### src/rtl/pic_inta_sequencer_if.sv
// CPU-side acknowledge bus of the interrupt controller: INTA strobe in,
// INT request, vector byte and drive enable out.
interface pic_inta_sequencer_if;
  logic       inta_n;
  logic       int_out;
  logic [7:0] data_out;
  logic       data_out_en;
  logic       ack_busy;

  modport master (
    output inta_n,
    input  int_out,
    input  data_out,
    input  data_out_en,
    input  ack_busy
  );

  modport slave (
    input  inta_n,
    output int_out,
    output data_out,
    output data_out_en,
    output ack_busy
  );
endinterface

### src/rtl/pic_inta_sequencer.sv
// Acknowledge side of an 8259A-style controller: INT/INTA handshake, ISR
// ownership, vector output, EOI handling and priority rotation.
module pic_inta_sequencer #(
  parameter logic [2:0] RESET_ROTATE   = 3'd0,
  parameter logic [2:0] SPURIOUS_LEVEL = 3'd7
) (
  input  logic                    clk,
  input  logic                    rst_n,
  input  logic [7:0]              interrupt,
  input  logic [4:0]              vector_base,
  input  logic                    auto_eoi,
  input  logic                    rotate_on_aeoi,
  input  logic                    nonspec_eoi,
  input  logic                    spec_eoi,
  input  logic [2:0]              eoi_level,
  input  logic                    rotate_on_eoi,
  input  logic                    set_priority,
  input  logic [2:0]              priority_level,
  output logic [7:0]              isr,
  output logic [7:0]              clear_irr,
  output logic [2:0]              priority_rotate,
  output logic [7:0]              highest_level_in_service,
  pic_inta_sequencer_if.slave     cpu
);

  typedef enum logic [1:0] {IDLE, ACK1, WAIT2, ACK2} state_t;

  state_t     state, state_next;
  logic       prev_inta_n;
  logic       fall, rise;
  logic [2:0] level_q, level_next;
  logic       spurious_q, spurious_next;
  logic       int_out_q, int_out_next;
  logic [7:0] data_out_q, data_out_next;
  logic       data_out_en_q, data_out_en_next;
  logic [7:0] isr_next, isr_set, isr_clr;
  logic [7:0] clear_irr_next;
  logic [2:0] rotate_next;
  logic [2:0] eoi_lvl;
  logic       eoi_valid;
  logic       aeoi_rot;
  logic [2:0] scan_idx;
  logic       scan_found;

  function automatic logic [2:0] onehot_to_level(input logic [7:0] v);
    logic [2:0] r;
    r = 3'd0;
    for (int i = 0; i < 8; i++)
      if (v[i]) r = 3'(i);
    return r;
  endfunction

  assign fall = prev_inta_n & ~cpu.inta_n;
  assign rise = ~prev_inta_n & cpu.inta_n;

  // Walk levels starting at the rotation point; the first set ISR bit wins.
  always_comb begin
    highest_level_in_service = 8'h00;
    scan_found = 1'b0;
    scan_idx   = 3'd0;
    for (int i = 0; i < 8; i++) begin
      scan_idx = priority_rotate + 3'(i);
      if (!scan_found && isr[scan_idx]) begin
        highest_level_in_service[scan_idx] = 1'b1;
        scan_found = 1'b1;
      end
    end
  end

  always_comb begin
    state_next       = state;
    level_next       = level_q;
    spurious_next    = spurious_q;
    int_out_next     = 1'b0;
    data_out_next    = data_out_q;
    data_out_en_next = 1'b0;
    clear_irr_next   = 8'h00;
    isr_set          = 8'h00;
    isr_clr          = 8'h00;
    aeoi_rot         = 1'b0;
    eoi_lvl          = 3'd0;
    eoi_valid        = 1'b0;
    rotate_next      = priority_rotate;

    unique case (state)
      IDLE: begin
        int_out_next = |interrupt;
        if (fall) begin
          if (interrupt != 8'h00) begin
            level_next     = onehot_to_level(interrupt);
            spurious_next  = 1'b0;
            isr_set        = interrupt;
            clear_irr_next = interrupt;
          end else begin
            spurious_next  = 1'b1;
          end
          int_out_next = 1'b0;
          state_next   = ACK1;
        end
      end
      ACK1: begin
        if (rise) state_next = WAIT2;
      end
      WAIT2: begin
        if (fall) state_next = ACK2;
      end
      ACK2: begin
        data_out_next    = {vector_base, spurious_q ? SPURIOUS_LEVEL : level_q};
        data_out_en_next = 1'b1;
        if (rise) begin
          data_out_en_next = 1'b0;
          state_next       = IDLE;
          if (auto_eoi && !spurious_q) begin
            isr_clr[level_q] = 1'b1;
            aeoi_rot         = rotate_on_aeoi;
          end
        end
      end
      default: state_next = IDLE;
    endcase

    // Specific EOI takes precedence over non-specific in the same cycle.
    if (spec_eoi) begin
      isr_clr[eoi_level] = 1'b1;
      eoi_lvl   = eoi_level;
      eoi_valid = 1'b1;
    end else if (nonspec_eoi && (highest_level_in_service != 8'h00)) begin
      isr_clr   = isr_clr | highest_level_in_service;
      eoi_lvl   = onehot_to_level(highest_level_in_service);
      eoi_valid = 1'b1;
    end

    isr_next = (isr & ~isr_clr) | isr_set;

    if (aeoi_rot)                   rotate_next = level_q + 3'd1;
    if (eoi_valid && rotate_on_eoi) rotate_next = eoi_lvl + 3'd1;
    if (set_priority)               rotate_next = priority_level + 3'd1;
  end

  always_ff @(posedge clk) begin
    if (!rst_n) begin
      state           <= IDLE;
      prev_inta_n     <= 1'b1;
      level_q         <= 3'd0;
      spurious_q      <= 1'b0;
      int_out_q       <= 1'b0;
      data_out_q      <= 8'h00;
      data_out_en_q   <= 1'b0;
      isr             <= 8'h00;
      clear_irr       <= 8'h00;
      priority_rotate <= RESET_ROTATE;
    end else begin
      state           <= state_next;
      prev_inta_n     <= cpu.inta_n;
      level_q         <= level_next;
      spurious_q      <= spurious_next;
      int_out_q       <= int_out_next;
      data_out_q      <= data_out_next;
      data_out_en_q   <= data_out_en_next;
      isr             <= isr_next;
      clear_irr       <= clear_irr_next;
      priority_rotate <= rotate_next;
    end
  end

  assign cpu.int_out     = int_out_q;
  assign cpu.data_out    = data_out_q;
  assign cpu.data_out_en = data_out_en_q;
  assign cpu.ack_busy    = (state != IDLE);

endmodule

### src/flat_wrapper.sv
// flat-port wrapper written by rule: the top's interface ports become plain ports
module pic_inta_sequencer_flat 
#(
  parameter logic [2:0] RESET_ROTATE   = 3'd0,
  parameter logic [2:0] SPURIOUS_LEVEL = 3'd7
)
  (clk, rst_n, interrupt, vector_base, auto_eoi, rotate_on_aeoi, nonspec_eoi, spec_eoi, eoi_level, rotate_on_eoi, set_priority, priority_level, isr, clear_irr, priority_rotate, highest_level_in_service, cpu_inta_n, cpu_int_out, cpu_data_out, cpu_data_out_en, cpu_ack_busy);
  pic_inta_sequencer_if cpu_i ();
  input  logic clk;
  input  logic rst_n;
  input  logic [7:0] interrupt;
  input  logic [4:0] vector_base;
  input  logic auto_eoi;
  input  logic rotate_on_aeoi;
  input  logic nonspec_eoi;
  input  logic spec_eoi;
  input  logic [2:0] eoi_level;
  input  logic rotate_on_eoi;
  input  logic set_priority;
  input  logic [2:0] priority_level;
  output logic [7:0] isr;
  output logic [7:0] clear_irr;
  output logic [2:0] priority_rotate;
  output logic [7:0] highest_level_in_service;
  input wire logic [$bits(cpu_i.inta_n)-1:0] cpu_inta_n;
  output wire logic [$bits(cpu_i.int_out)-1:0] cpu_int_out;
  output wire logic [$bits(cpu_i.data_out)-1:0] cpu_data_out;
  output wire logic [$bits(cpu_i.data_out_en)-1:0] cpu_data_out_en;
  output wire logic [$bits(cpu_i.ack_busy)-1:0] cpu_ack_busy;
  assign cpu_i.inta_n = cpu_inta_n;
  assign cpu_int_out = cpu_i.int_out;
  assign cpu_data_out = cpu_i.data_out;
  assign cpu_data_out_en = cpu_i.data_out_en;
  assign cpu_ack_busy = cpu_i.ack_busy;
  pic_inta_sequencer #(.RESET_ROTATE(RESET_ROTATE), .SPURIOUS_LEVEL(SPURIOUS_LEVEL)) u_core (.clk(clk), .rst_n(rst_n), .interrupt(interrupt), .vector_base(vector_base), .auto_eoi(auto_eoi), .rotate_on_aeoi(rotate_on_aeoi), .nonspec_eoi(nonspec_eoi), .spec_eoi(spec_eoi), .eoi_level(eoi_level), .rotate_on_eoi(rotate_on_eoi), .set_priority(set_priority), .priority_level(priority_level), .isr(isr), .clear_irr(clear_irr), .priority_rotate(priority_rotate), .highest_level_in_service(highest_level_in_service), .cpu(cpu_i));
endmodule
### config.mk
export PLATFORM = ihp-sg13g2
export DESIGN_NAME = pic_inta_sequencer_flat
export DESIGN_NICKNAME = d
export VERILOG_FILES = /design/src/rtl/pic_inta_sequencer_if.sv /design/src/rtl/pic_inta_sequencer.sv /design/src/flat_wrapper.sv
export SDC_FILE = /design/constraint.sdc
export NUM_CORES = 1
export LEC_CHECK = 0
export BUFFER_PORTS_ARGS = -buffer_cell sg13g2_buf_2
export CAP_MARGIN = 0
export CORE_MARGIN = 30
export CORE_UTILIZATION = 35
export CTS_CLUSTER_DIAMETER = 120
export DETAILED_ROUTE_END_ITERATION = 7
export GPL_ROUTABILITY_DRIVEN = 0
export SYNTH_ARGS = -nofsm -noshare
export SYNTH_HDL_FRONTEND = slang
export SYNTH_SLANG_ARGS = --single-unit
### constraint.sdc
create_clock -name clk -period 3.78 [get_ports clk]
set_input_delay 0.378 -clock clk [delete_from_list [all_inputs] [get_ports clk]]
set_output_delay 0.378 -clock clk [all_outputs]
set_load 0.01 [all_outputs]
-- Word level (Yosys, flattened, before mapping)
Index checks and enable logic that the tools add are counted.
- logic and storage cells: 195
- bits in read-only memories: 0
- output and inout port bits: 38
- bits in writable memories: 0
- bits of input ports: 28
- bits in latches: 0
- memories kept: 0
- register bits after elaboration: 36
- multiply operators: 0
- magnitude comparators: 20
- reductions and logical operators: 39
- eq/ne operators: 7
- multiplexer cells: 91
- divide/modulo/power cells: 0
- shift-type cells: 0
- $add $sub $neg: 10
- bitwise gates (word level): 18
- operator list (kind ; count):
    $mux W8 ; 16
    $or A8 B8 Y8 ; 10
    $mux W3 ; 14
    $lt A3 B4 Y1 const B ; 10
    $mux W1 ; 34
    $demux W1 S3 ; 10
    $ge A3 B1 Y1 const B ; 10
    $bmux W1 S3 ; 8
    $logic_and A1 B1 Y1 ; 20
    $mux W2 ; 8
    $reduce_bool A8 Y1 ; 2
    $add A3 B1 Y3 const B ; 4
    $add A3 B3 Y3 const B ; 4
    $and A8 B8 Y8 ; 1
    $logic_not A1 Y1 ; 8
    $ne A2 B1 Y1 const B ; 4
    $not A8 Y8 ; 1
    $pmux W2 S4 ; 1
    $reduce_or A8 Y1 ; 1
    $add A3 B2 Y3 const B ; 2
    $eq A2 B2 Y1 const B ; 2
    $not A1 Y1 ; 4
    $reduce_and A2 Y1 ; 2
    $reduce_and A4 Y1 ; 1
    7 further kinds ; 8

-- Longest topological paths before layout
Gate-level depths: netlist (run 1).
- depth in word-level cells: 36
- mapped depth: 17
- mapped depth without buffers: 12

-- Worst setup path before layout (run 1)
OpenSTA, ideal clock, no wires.
- path type: register to register
- start: register u_core.priority_rotate[0]
- end: register u_core.priority_rotate[2]
- clock period less this slack: 2368 ps
- data required time: 3659 ps
- arrival time: 2247 ps
- cell stages (with the launch flop): 16
- path buffers: 3
- slack: 1412 ps
- setup time: 121 ps
- cells stage by stage: dfrbpq_1 -> buf_16 -> mux2_2 -> mux4_1 -> buf_8 -> and2_1 -> a21o_1 -> nor2b_1 -> or4_1 -> buf_2 -> nor3_2 -> and3_1 -> a221oi_1 -> a221oi_1 -> mux2_1 -> or3_1
- elaborated cells on any way between the ends: 117
- those cells by class: add/sub (8); order compare (16); mux (60); bitwise (7); reduce/logical (26)
- RTL lines (what ; line ; RTL):
    start: declaration ; pic_inta_sequencer.sv:21 ; output logic [2:0] priority_rotate,
    start signal: assignment ; pic_inta_sequencer.sv:162 ; priority_rotate <= rotate_next;
    branches (longest 23 deep; another with $lt A3 B4 Y1) ; -- ;
    $mux W8 (*) ; pic_inta_sequencer.sv:63 ; if (!scan_found && isr[scan_idx]) begin
    via highest_level_in_service[5] ; flat_wrapper.sv:24 ; output logic [7:0] highest_level_in_service;
    $mux W3 (3 in a row) ; pic_inta_sequencer.sv:49 ; if (v[i]) r = 3'(i);
    $mux W3 ; pic_inta_sequencer.sv:127 ; end else if (nonspec_eoi && (highest_level_in_service != 8'h00)) begin
    $mux W3 ; pic_inta_sequencer.sv:123 ; if (spec_eoi) begin
    $add A3 B1 Y3 ; pic_inta_sequencer.sv:136 ; if (eoi_valid && rotate_on_eoi) rotate_next = eoi_lvl + 3'd1;
    $mux W3 ; pic_inta_sequencer.sv:136 ;
    $mux W3 ; pic_inta_sequencer.sv:137 ; if (set_priority) rotate_next = priority_level + 3'd1;
Mark *: on every way through the listed nets, which the timed path passes. The select of a mux whose other input is x is not followed.
A chain may end at the register's enable or synchronous reset.

-- Worst setup path in the final report (run 1)
- start: register u_core.priority_rotate[0]
- end: register u_core.priority_rotate[2]
- longest elaborated chain between the ends: 36
- elaborated cells on any way between the ends: 117
- those cells by class: add/sub (8); order compare (16); mux (60); bitwise (7); reduce/logical (26)
- ends and longest elaborated chain (what ; line):
    branches (longest 23 deep; another with $lt A3 B4 Y1) ; --
    $mux W8 (*) ; pic_inta_sequencer.sv:63
    $mux W1 ; pic_inta_sequencer.sv:49
    $mux W2 (2 in a row) ; pic_inta_sequencer.sv:49
    $mux W3 (4 in a row) ; pic_inta_sequencer.sv:49
    $mux W3 ; pic_inta_sequencer.sv:127
    $mux W3 ; pic_inta_sequencer.sv:123
    $add A3 B1 Y3 ; pic_inta_sequencer.sv:136
    $mux W3 ; pic_inta_sequencer.sv:136
    $mux W3 ; pic_inta_sequencer.sv:137
Mark *: on every way between the ends. The select of a mux whose other input is x is not followed.

==> metrics.csv, run 1 <==
stage;metric;value;unit
status;status;finished clean;
timing;rsz0062_at_grt;no;
layout;layout.nets;550;
global_route;grt_antenna_before_repair;0;
yosys;synth_comb_area_leader;simple AND/OR/NAND/NOR gates;
detailed_routing;wl_per_cell;29.1;um
clock_tree;cts_resized;0;
clock_tree;numCtsBuffers;9;
hold_path;min_to;u_core.cpu.data_out[2]$_SDFFE_PN0P_;
layout;finalInstanceArea;6630;um^2
yosys;yosys_register_bits;36;
floorplan;start_util;35.6;%
clock_tree;clock_latency;220;ps
yosys;syn_area;5940;um^2
timing;fin_setup_tns;0;ps
run;drv_cap;0;
timing;fin_worst_skew;4.18;ps
timing;hold_violations;0;
floorplan;tap_cells;0;
floorplan;fp.coreArea;16700;um^2
clock_tree;cts.sinks;36;
yosys;synthTopCellsByArea;dfrbpq_1 30%, mux4_1 5.1%, a221oi_1 4.2%;
worst_setup_path;timing.rr.end;u_core.priority_rotate[2]$_SDFFE_PN0P_;
floorplan;die_w;190;um
hold_path;min_path_cells;2;
timing;max_freq;0.330;GHz
floorplan;num_rows;34;
layout;area_growth;11.6;%
global_route;overflow;0;
detailed_routing;drt-pass1-iter-count;4;
placed_design;placed_area;6470;um^2
detailed_routing;first_iter_violations;230;
hold_path;hold_path_class;flip-flop to flip-flop;
timing;drv_slew;0;
clock_tree;cts_setup_buffers;0;
worst_setup_path;reg2reg_depth;15;
timing;drv_fanout;0;
layout;fill_cells;1084;
yosys;synth.top_cell.area_share;29.7;%
floorplan;die_h;190;um
yosys;synth_top_area_cell;dfrbpq_1;
worst_setup_path;critPathSlowestCell;nand4_1;
layout;regArea;1760;um^2
yosys;synth-compound-area-share;12.7;%
power_and_ir_drop;power.leakage;647;nW
detailed_routing;via_count;3493;
placed_design;place_hpwl;12.6;mm
worst_setup_path;required;3890;ps
clock_tree;cts_hold_buf;0;
worst_setup_path;critPathArrivalTime;3140;ps
hold_path;hold_path.startpoint;u_core.cpu.data_out[2]$_SDFFE_PN0P_;
worst_setup_path;worstSetupStartpointType;flip-flop;
global_route;grt_use_total;5.57;%
yosys;ys_seq_area_share;29.7;%
clock_tree;tritoncts;built;
floorplan;io_pins;66;
clock_tree;h-tree-depth;3;
worst_setup_path;end_kind;flip-flop;
clock_tree;clk_path_buf_depth;2;
yosys;synth_mux_area_share;8.96;%
power_and_ir_drop;total_power;1.17;mW
layout;diodes;0;
worst_setup_path;r2r_setup_slack;750;ps
timing;setup_viol;0;
yosys;synth_warnings;1;
global_route;grt_max_degree;9;
timing;finalCritPeriodShare;80.2;%
global_route;grt_pass1_wl;22.8;mm
detailed_routing;wl;15.2;mm
timing;post-route-min-period;3030;ps
worst_setup_path;cp_cell_sequence;buf_1 -> buf_2 -> mux2_2 -> mux4_1 -> buf_1 -> and2_1 -> a21o_1 -> a22oi_1 -> nand4_1 -> nor3_2 -> and3_1 -> a221oi_1 -> a221oi_1 -> mux2_1 -> or3_1;
clock_tree;clk_pin_slew;40;ps
worst_setup_path;reg2reg_from;u_core.priority_rotate[0]$_SDFFE_PN0P_;
worst_setup_path;critPathMaxStageDelay;340;ps
worst_setup_path;critical_path.max_fanout;8;
yosys;synthCells;419;
worst_setup_path;worstSetupPathType;flip-flop to flip-flop;
timing;worstMarginPinSlew;384;ps
floorplan;fp.dieArea;36200;um^2
global_route;grt_pass1_vias;3364;
detailed_routing;drc;0;
placed_design;numPortBuffers;65;
detailed_routing;via_per_inst;6.67;
layout;multi_input_area;3520;um^2
yosys;yosys.area_share.simple;37.0;%
clock_tree;cts_root_buffer;buf_4;
power_and_ir_drop;power.density;177;nW/um^2
power_and_ir_drop;ir_worst_vdd;1.87;mV
yosys;synth-xor-area-share;0.734;%
yosys;postSynthAreaPerCell;14.2;um^2
yosys;synth_cell_types;38;
detailed_routing;antenna_left;0;
timing;slew_headroom;84.7;%
layout;drive_gt1_share;17.9;%
-- routing by layer --
metal	vias to the layer above	track usage (%)	wire (um)
Metal3	209	8.84	6790
Metal5	-	0	21
Metal1	1700	-	-
Metal2	1582	13.8	7270
Metal4	2	0.196	1140
-- registers in the layout, indices dropped and copies added (netlist names) --
signal and count:
u_core.prev_inta_n 1, u_core.cpu.data_out 8, u_core.cpu.data_out_en 1, u_core.level_q 3, u_core.state 2, u_core.spurious_q 1
u_core.cpu.int_out 1, u_core.priority_rotate 3, u_core.clear_irr 8, u_core.isr 8
-- metrics by stage --
stage	std cells	hold slack [ps]	utilization (%)	setup slack [ps]
after floorplan	454	296	-	1410
final	524	294	39.8	749
after detailed placement	511	285	38.9	815
after global routing	524	305	39.8	577
after CTS	524	297	39.8	800
after global placement	511	284	38.9	922
-- worst max-delay path, delay by kind of cell, from the launching register on --
family          cells  cell delay, ps
compound gates      4             480
buf+inv             3             500
flops               1             230
mux                 3             690
simple gates        5            1000
-- synthesized netlist by cell type (all sizes together) --
cell type and count:
a21o 4, a21oi 26, a221oi 17, a22oi 8
and2 21, and3 7, and4 3, buf 39
dfrbpq 36, inv 20, mux2 12, mux4 8
nand2 33, nand2b 19, nand3 24, nand3b 5
nand4 13, nor2 32, nor2b 15, nor3 30
nor4 11, o21ai 14, or2 12, or3 1
or4 5, tiehi 1, xnor2 2, xor2 1
-- layout by cell type, fill, tap and decap left out, types with 8 or more instances in the layout --
cell type,instances
buf_1,30
o21ai_1,14
buf_2,66
a221oi_1,17
nand4_1,13
dfrbpq_1,36
nand2_1,31
nor4_1,9
nor2b_1,12
nor3_1,24
tiehi,36
inv_1,24
or2_1,12
buf_4,9
nand2b_1,19
mux4_1,8
and2_1,21
a21oi_1,25
a22oi_1,8
nor2_1,32
nand3_1,24
-- kinds of logic (layout without fill, tap and decap cells) --
group / Yosys count / count (layout)
muxes: 20 / 20
AOI/OAI and AO/OA: 69 / 69
buffers and inverters: 59 / 129
other: 1 / 36
xor gates and xnor gates: 3 / 3
DFF: 36 / 36
and+or+nand+nor: 231 / 231
-- power by group --
part | total [mW] | internal (mW) | switching (mW)
clock | 0.181 | 0.0903 | 0.0898
sequential | 0.553 | 0.539 | 0.0140
combinational | 0.439 | 0.181 | 0.258
-- worst max-delay path by stage --
| stage | start | to | cells past startpoint |
|---|---|---|---|
| 2_1_floorplan | u_core.priority_rotate[0]$_SDFFE_PN0P_ | u_core.priority_rotate[2]$_SDFFE_PN0P_ | 15 |
| 5_1_grt | u_core.priority_rotate[0]$_SDFFE_PN0P_ | u_core.priority_rotate[2]$_SDFFE_PN0P_ | 15 |
| 3_3_place_gp | u_core.priority_rotate[0]$_SDFFE_PN0P_ | u_core.priority_rotate[2]$_SDFFE_PN0P_ | 15 |
| 4_1_cts | u_core.priority_rotate[0]$_SDFFE_PN0P_ | u_core.priority_rotate[2]$_SDFFE_PN0P_ | 15 |
| 6_report | u_core.priority_rotate[0]$_SDFFE_PN0P_ | u_core.priority_rotate[2]$_SDFFE_PN0P_ | 15 |
| 3_5_place_dp | u_core.priority_rotate[0]$_SDFFE_PN0P_ | u_core.priority_rotate[2]$_SDFFE_PN0P_ | 15 |
-- final cells by class --
cell class                 count  area share (%)
clock buffer                   9            1.97
multi-input combinational    323            53.2
clock inverter                 4           0.329
tie                           36            3.94
timing repair buffer          96            12.3
sequential                    36            26.6
inverter                      20            1.64
Note: power is estimated with default switching activity, not from simulation.
==> run 2, diff against run 1 <==
--- a/config.mk
+++ b/config.mk
@@ -5,6 +5,7 @@
 export SDC_FILE = /design/constraint.sdc
 export NUM_CORES = 1
 export LEC_CHECK = 0
+export ABC_AREA = 1
 export BUFFER_PORTS_ARGS = -buffer_cell sg13g2_buf_2
 export CAP_MARGIN = 0
 export CORE_MARGIN = 30
==> constraint.sdc (replaced) <==
create_clock -name clk -period 2.56 [get_ports clk]
set_input_delay 0.256 -clock clk [delete_from_list [all_inputs] [get_ports clk]]
set_output_delay 0.256 -clock clk [all_outputs]
set_load 0.01 [all_outputs]
==> run 2 against run 1 <==
Net effect:
- die area down 1.1%
- clock skew is 2.0 ps higher
- combinational power up 87%
- cell count increased by 21%
- final area up 3.6%
- routed wire length decreased by 0.91%
- critical path depth increased by 13
- first-iteration DRC count down 6.1%
==> metrics.csv, run 2 <==
stage;metric;value;unit
global_route;grt_antenna_before_repair;0;
yosys;synth_top_area_cell;dfrbpq_1;
status;status;finished clean;
timing;slew_headroom;85.4;%
power_and_ir_drop;power.leakage;623;nW
detailed_routing;wl_metal4;744;um
floorplan;tap_cells;0;
clock_tree;clk_path_buf_depth;2;
layout;area_growth;17.5;%
global_route;overflow;0;
timing;post-route-min-period;2370;ps
hold_path;hold_path_class;primary input to flip-flop;
global_route;grt_pass1_wl;22.2;mm
yosys;ys_seq_area_share;30.2;%
layout;final_common_cell;nand2_1;
yosys;ys.flop_type;dfrbpq_1;
clock_tree;tritoncts;built;
layout;drive_gt1_share;22.1;%
layout;diodes;0;
floorplan;start_util;35.3;%
yosys;yosysMostFrequentCell;nand2_1;
layout;utilization;41.5;%
worst_setup_path;required;2670;ps
global_route;grt_max_degree;9;
detailed_routing;wl;15.1;mm
yosys;synth_warnings;1;
timing;fin_ws;189;ps
placed_design;dp_slack;34.3;ps
worst_setup_path;end_kind;flip-flop;
worst_setup_path;crit_buf_inv;3;
yosys;postSynthAreaPerCell;11.6;um^2
detailed_routing;wl_per_cell;23.8;um
floorplan;fp.dieArea;35800;um^2
clock_tree;cts.sinks;36;
placed_design;numPortBuffers;65;
detailed_routing;wl_metal2;8.16;mm
detailed_routing;drt-pass1-iter-count;4;
timing;fin_setup_tns;0;ps
worst_setup_path;critPathArrivalTime;2480;ps
worst_setup_path;critical_path.max_fanout;8;
yosys;synth.top_cell.area_share;30.2;%
layout;finalInstanceArea;6860;um^2
worst_setup_path;worstSetupStartpointType;flip-flop;
clock_tree;cts_hold_buf;0;
power_and_ir_drop;ir_worst_vdd;3.07;mV
layout;layout.nets;660;
clock_tree;h-tree-depth;3;
detailed_routing;via_per_inst;5.61;
placed_design;placed_area;6520;um^2
floorplan;die_w;189;um
detailed_routing;metal3_length;6.19;mm
yosys;syn_area;5840;um^2
floorplan;fp.coreArea;16500;um^2
timing;drv_slew;0;
global_route;grt_use_total;5.43;%
worst_setup_path;critPathMaxStageDelay;270;ps
timing;fin_worst_skew;6.18;ps
yosys;yosys_register_bits;36;
clock_tree;numCtsBuffers;9;
detailed_routing;via_count;3559;
clock_tree;cts_root_buffer;buf_4;
clock_tree;clock_latency;220;ps
timing;worstMarginPinSlew;367;ps
global_route;grt_pass1_vias;3362;
placed_design;place_hpwl;12.7;mm
worst_setup_path;worstSetupPathType;flip-flop to flip-flop;
timing;hold_violations;0;
detailed_routing;first_iter_violations;216;
yosys;synth_common_cells;104 x nand2_1, 63 x inv_1, 55 x nor2_1, 52 x nand3_1, 41 x nor3_1;
worst_setup_path;crit_family;simple AND/OR/NAND/NOR gates;
worst_setup_path;critPathSlowestCell;nand3_1;
timing;setup_viol;0;
run;drv_cap;0;
timing;finalCritPeriodShare;92.6;%
power_and_ir_drop;power.density;279;nW/um^2
floorplan;num_rows;34;
detailed_routing;drc;0;
layout;layout_common_cells;102 x nand2_1, 74 x buf_2, 67 x inv_1, 55 x nor2_1, 52 x nand3_1;
floorplan;io_pins;66;
yosys;synth_cell_types;33;
floorplan;die_h;189;um
yosys;synthTopCellsByArea;dfrbpq_1 30%, nand2_1 13%, nand3_1 8.1%;
detailed_routing;antenna_left;0;
layout;fill_cells;1108;
worst_setup_path;timing.critical_path.mode_cell;nand2_2;
yosys;synthCells;502;
timing;max_freq;0.422;GHz
clock_tree;clk_pin_slew;40;ps
timing;drv_fanout;0;
run 2: changes by cell type after synthesis, sizes merged, moves of 19 or more:
cell / before / now
and2: 21 / 2
nor2: 32 / 64
nand3: 24 / 52
inv: 20 / 67
nand2: 33 / 127
run 2: final timing paths:
kind,startpoint,to,slack [ps],cells after the start
worst max-delay path,u_core.priority_rotate[0]$_SDFFE_PN0P_,u_core.priority_rotate[2]$_SDFFE_PN0P_,190,28
worst min-delay path,cpu_inta_n,u_core.prev_inta_n$_SDFF_PN1_,220,3
worst max register to register,u_core.priority_rotate[0]$_SDFFE_PN0P_,u_core.priority_rotate[2]$_SDFFE_PN0P_,190,28
worst min register to register,u_core.cpu.data_out[3]$_SDFFE_PN0P_,u_core.cpu.data_out[3]$_SDFFE_PN0P_,290,2
run 2: final cells by class:
type,instances,area [um^2],area share (%)
inverters,67,379,5.53
repair buffers,105,958,14.0
clock inverters,4,21.8,0.317
multi-input cells,377,3340,48.7
flip-flops and latches,36,1770,25.8
clock buffers,9,131,1.90
tie cells,36,261,3.81
run 2: per-layer routing:
layer / share of wire [%] / vias to the layer above / GRT usage, %
Metal5: 0 / - / 0
Metal3: 41 / 121 / 8.07
Metal4: 4.9 / 0 / 0.358
Metal2: 54 / 1562 / 14.0
Metal1: - / 1876 / -
run 2: cells by family (layout without fill, tap and decap cells):
group | Yosys count | count (layout) | synth area share [%]
AO/OA/AOI/OAI | 45 | 45 | 7.40
buffers and inverters | 88 | 185 | 12.5
XOR/XNOR | 6 | 6 | 1.49
AND/OR/NAND/NOR | 326 | 326 | 48.3
flip-flops | 36 | 36 | 30.2
other | 1 | 36 | 0.124
run 2: metrics by stage:
step,total power [mW],hold WS [ps],cells
6_report,1.91,223,634
4_1_cts,1.86,210,619
2_1_floorplan,1.45,275,537
3_5_place_dp,1.59,279,606
5_1_grt,2.03,211,634
3_3_place_gp,1.57,274,606
run 2: tightest hold or removal path, stage by stage:
cell,delay (ps)
buf_2,50
inv_1,50
nand2_1,30
run 2: where the power goes:
| group | total [mW] | switching [mW] | internal [mW] |
|---|---|---|---|
| Clock | 0.269 | 0.135 | 0.133 |
| Sequential | 0.823 | 0.0252 | 0.798 |
| Combinational | 0.821 | 0.521 | 0.301 |
run 2: repair_timing:
action	in CTS	in global routing
setup buffers	0	15
endpoints found under the setup margin	0	5
gates resized for setup	0	20
==> run 3, diff against run 2 <==
--- a/config.mk
+++ b/config.mk
@@ -8,11 +8,15 @@
 export ABC_AREA = 1
 export BUFFER_PORTS_ARGS = -buffer_cell sg13g2_buf_2
 export CAP_MARGIN = 0
+export CELL_PAD_IN_SITES_DETAIL_PLACEMENT = 2
+export CELL_PAD_IN_SITES_GLOBAL_PLACEMENT = 2
+export CORE_ASPECT_RATIO = 0.6
 export CORE_MARGIN = 30
-export CORE_UTILIZATION = 35
+export CORE_UTILIZATION = 31
 export CTS_CLUSTER_DIAMETER = 120
 export DETAILED_ROUTE_END_ITERATION = 7
 export GPL_ROUTABILITY_DRIVEN = 0
+export PLACE_DENSITY_LB_ADDON = 0.1
 export SYNTH_ARGS = -nofsm -noshare
 export SYNTH_HDL_FRONTEND = slang
 export SYNTH_SLANG_ARGS = --single-unit
==> run 3 against run 2 <==
Net effect:
- power rose by 26%
- flip-flop and latch count stayed put
- sequential power increased by 0.5%
- largest power group is now combinational logic
- count of clock-buffer cells in the layout is the same
- die area is 10% higher
- via count rose by 3.3%
- maximum frequency decreased by 4.2%
- core utilization fell by 0.77 points
- register-to-register slack got worse by 100 ps
- worst setup slack worse by 100 ps
- non-clock buffer count increased by 39
==> metrics.csv, run 3 (same netlist as run 2, synthesis figures left out) <==
stage;metric;value;unit
layout;drive_gt1_share;29.4;%
clock_tree;cts.sinks;36;
layout;area_growth;30.4;%
worst_setup_path;r2r_setup_slack;90;ps
layout;regArea;1770;um^2
power_and_ir_drop;power_switching;0.880;mW
power_and_ir_drop;combPwrFrac;47.7;%
power_and_ir_drop;ir_worst_vdd;4.27;mV
timing;hold_violations;0;
clock_tree;h-tree-depth;3;
detailed_routing;wl_metal2;9.74;mm
run;drv_cap;0;
global_route;grt_pass1_vias;4139;
clock_tree;cts_root_buffer;buf_8;
detailed_routing;drt-pass1-iter-count;4;
floorplan;io_pins;66;
timing;drv_fanout;0;
global_route;overflow;0;
detailed_routing;metal3_length;10.4;mm
clock_tree;numCtsBuffers;9;
floorplan;fp.dieArea;39400;um^2
worst_setup_path;timing.rr.end;u_core.priority_rotate[1]$_SDFFE_PN0P_;
clock_tree;clock_latency;180;ps
power_and_ir_drop;clkPwrFrac;18.0;%
hold_path;hold_path.startpoint;interrupt[0];
timing;rsz0062_at_grt;yes;
global_route;grt_max_degree;9;
worst_setup_path;critPathArrivalTime;2520;ps
worst_setup_path;cp_cell_sequence;buf_1 -> xor2_1 -> buf_2 -> nand2_2 -> nand3_1 -> nand2_2 -> nor3_2 -> nand4_1 -> buf_8 -> buf_16 -> nor3_2 -> nor3_2 -> nand2_2 -> nor2_2 -> nand2_2 -> nand2_2 -> nand2_2 -> buf_1 -> nand3_1 -> nand3_1 -> nand2_2 -> xnor2_1 -> a21oi_2;
layout;layout_common_cells;77 x nand2_1, 77 x buf_2, 65 x inv_1, 55 x buf_1, 52 x nand3_1;
detailed_routing;first_iter_violations;177;
timing;setup_viol;0;
worst_setup_path;critical_path.max_fanout;8;
placed_design;place_hpwl;16.8;mm
worst_setup_path;reg2reg_from;u_core.priority_rotate[1]$_SDFFE_PN0P_;
clock_tree;clk_pin_slew;30;ps
layout;fill_cells;1368;
worst_setup_path;crit_buf_inv;5;
hold_path;min_to;u_core.clear_irr[0]$_SDFF_PN0_;
worst_setup_path;required;2600;ps
worst_setup_path;worstSetupPathType;flip-flop to flip-flop;
timing;worstMarginPinSlew;404;ps
timing;post-route-min-period;2470;ps
layout;multi_input_area;3570;um^2
hold_path;min_path_cells;3;
placed_design;dp_slack;-118;ps
global_route;grt_use_total;6.71;%
detailed_routing;top_layer_used;Metal4;
clock_tree;clk_path_buf_depth;2;
layout;diodes;0;
floorplan;start_util;31.2;%
worst_setup_path;timing.critical_path.mode_cell;nand2_2;
placed_design;dp.cells;631;
status;status;finished clean;
layout;fin_cells;673;
worst_setup_path;end_kind;flip-flop;
timing;fin_worst_skew;3.69;ps
timing;max_freq;0.404;GHz
detailed_routing;via_per_inst;5.47;
floorplan;tap_cells;0;
power_and_ir_drop;p_sw_share;36.4;%
floorplan;num_rows;28;
floorplan;die_h;166;um
power_and_ir_drop;p_seq_share;34.2;%
timing;finalCritPeriodShare;96.7;%
worst_setup_path;crit_family;simple AND/OR/NAND/NOR gates;
detailed_routing;wl_metal4;149;um
timing;fin_ws;85.4;ps
power_and_ir_drop;internal-power;1.53;mW
detailed_routing;wl;20.3;mm
timing;slew_headroom;83.9;%
detailed_routing;wl_per_cell;30.2;um
floorplan;fp.coreArea;18700;um^2
detailed_routing;antenna_left;0;
worst_setup_path;worstSetupStartpointType;flip-flop;
power_and_ir_drop;power.leakage;709;nW
power_and_ir_drop;power.density;317;nW/um^2
global_route;grt_antenna_before_repair;0;
hold_path;hold_path_class;primary input to flip-flop;
clock_tree;tritoncts;built;
detailed_routing;via_count;3678;
global_route;grt_pass1_wl;29.6;mm
worst_setup_path;critPathSlowestCell;dfrbpq_2;
placed_design;numPortBuffers;65;
floorplan;die_w;237;um
layout;layout.nets;699;
worst_setup_path;critPathMaxStageDelay;230;ps
timing;drv_slew;0;
detailed_routing;drc;0;
worst_setup_path;reg2reg_depth;23;
[run 3: changes by cell type in the layout (fill, tap and decap cells not counted), sizes merged]
cell	previous run	this run
buf	114	153
[run 3: routing by layer]
metal | GRT usage, % | up-vias
Metal1 | - | 1946
Metal2 | 13.8 | 1706
Metal3 | 13.0 | 26
Metal4 | 0 | 0
Metal5 | 0 | -
[run 3: timing repair]
item                                    in CTS  in global routing
setup buffers                                4                 26
endpoints found under the setup margin       3                  9
pin swaps                                    4                 34
gates resized for setup                     11                 67
hold buffers                                 0                  0
[run 3: worst reg2reg max path, stage by stage (launching register included)]
cell and delay (ps):
dfrbpq_2 230, buf_1 100, xor2_1 120, buf_2 130
nand2_2 70, nand3_1 60, nand2_2 110, nor3_2 150
nand4_1 210, buf_8 150, buf_16 80, nor3_2 100
nor3_2 80, nand2_2 40, nor2_2 30, nand2_2 40
nand2_2 40, nand2_2 50, buf_1 80, nand3_1 60
nand3_1 70, nand2_2 90, xnor2_1 130, a21oi_2 110
[run 3: power by group through the flow]
stage | Clock (mW) | Sequential [mW] | Combinational (mW)
CTS | 0.444 | 0.826 | 0.960
floorplan | 0 | 0.825 | 0.623
global placement | 0 | 0.831 | 0.897
detailed placement | 0 | 0.832 | 0.926
finish | 0.436 | 0.827 | 1.15
global route | 0.467 | 0.830 | 1.27
[run 3: worst max path at each step]
| stage | from | to | slack [ps] | cells after the start |
|---|---|---|---|---|
| final | u_core.priority_rotate[1]$_SDFFE_PN0P_ | u_core.priority_rotate[1]$_SDFFE_PN0P_ | 90 | 23 |
| after global routing | u_core.priority_rotate[1]$_SDFFE_PN0P_ | u_core.priority_rotate[1]$_SDFFE_PN0P_ | -130 | 23 |
| after global placement | u_core.priority_rotate[0]$_SDFFE_PN0P_ | u_core.priority_rotate[1]$_SDFFE_PN0P_ | -40 | 25 |
| after detailed placement | u_core.priority_rotate[0]$_SDFFE_PN0P_ | u_core.priority_rotate[1]$_SDFFE_PN0P_ | -120 | 25 |
| after floorplan | u_core.priority_rotate[1]$_SDFFE_PN0P_ | u_core.priority_rotate[2]$_SDFFE_PN0P_ | 370 | 26 |
| after CTS | u_core.priority_rotate[0]$_SDFFE_PN0P_ | u_core.priority_rotate[2]$_SDFFE_PN0P_ | 0.7 | 31 |
[run 3: final cells by class]
class | instances | area share [%]
inverters | 67 | 5.12
clock inverters | 4 | 0.286
tie cells | 36 | 3.43
multi-input cells | 377 | 46.8
repair buffers | 144 | 18.3
clock buffers | 9 | 2.79
flip-flops and latches | 36 | 23.2
[run 3: metrics by stage]
step / util [%] / total power, mW / instance area (um^2) / hold slack (ps) / setup TNS, ps
after floorplan: - / 1.45 / 6090 / 275 / 0
after global placement: 36.1 / 1.73 / 6750 / 274 / -40.5
after detailed placement: 36.1 / 1.76 / 6750 / 280 / -195
after CTS: 37.9 / 2.23 / 7080 / 260 / 0
after global routing: 40.7 / 2.56 / 7620 / 263 / -302
final: 40.7 / 2.41 / 7620 / 273 / 0
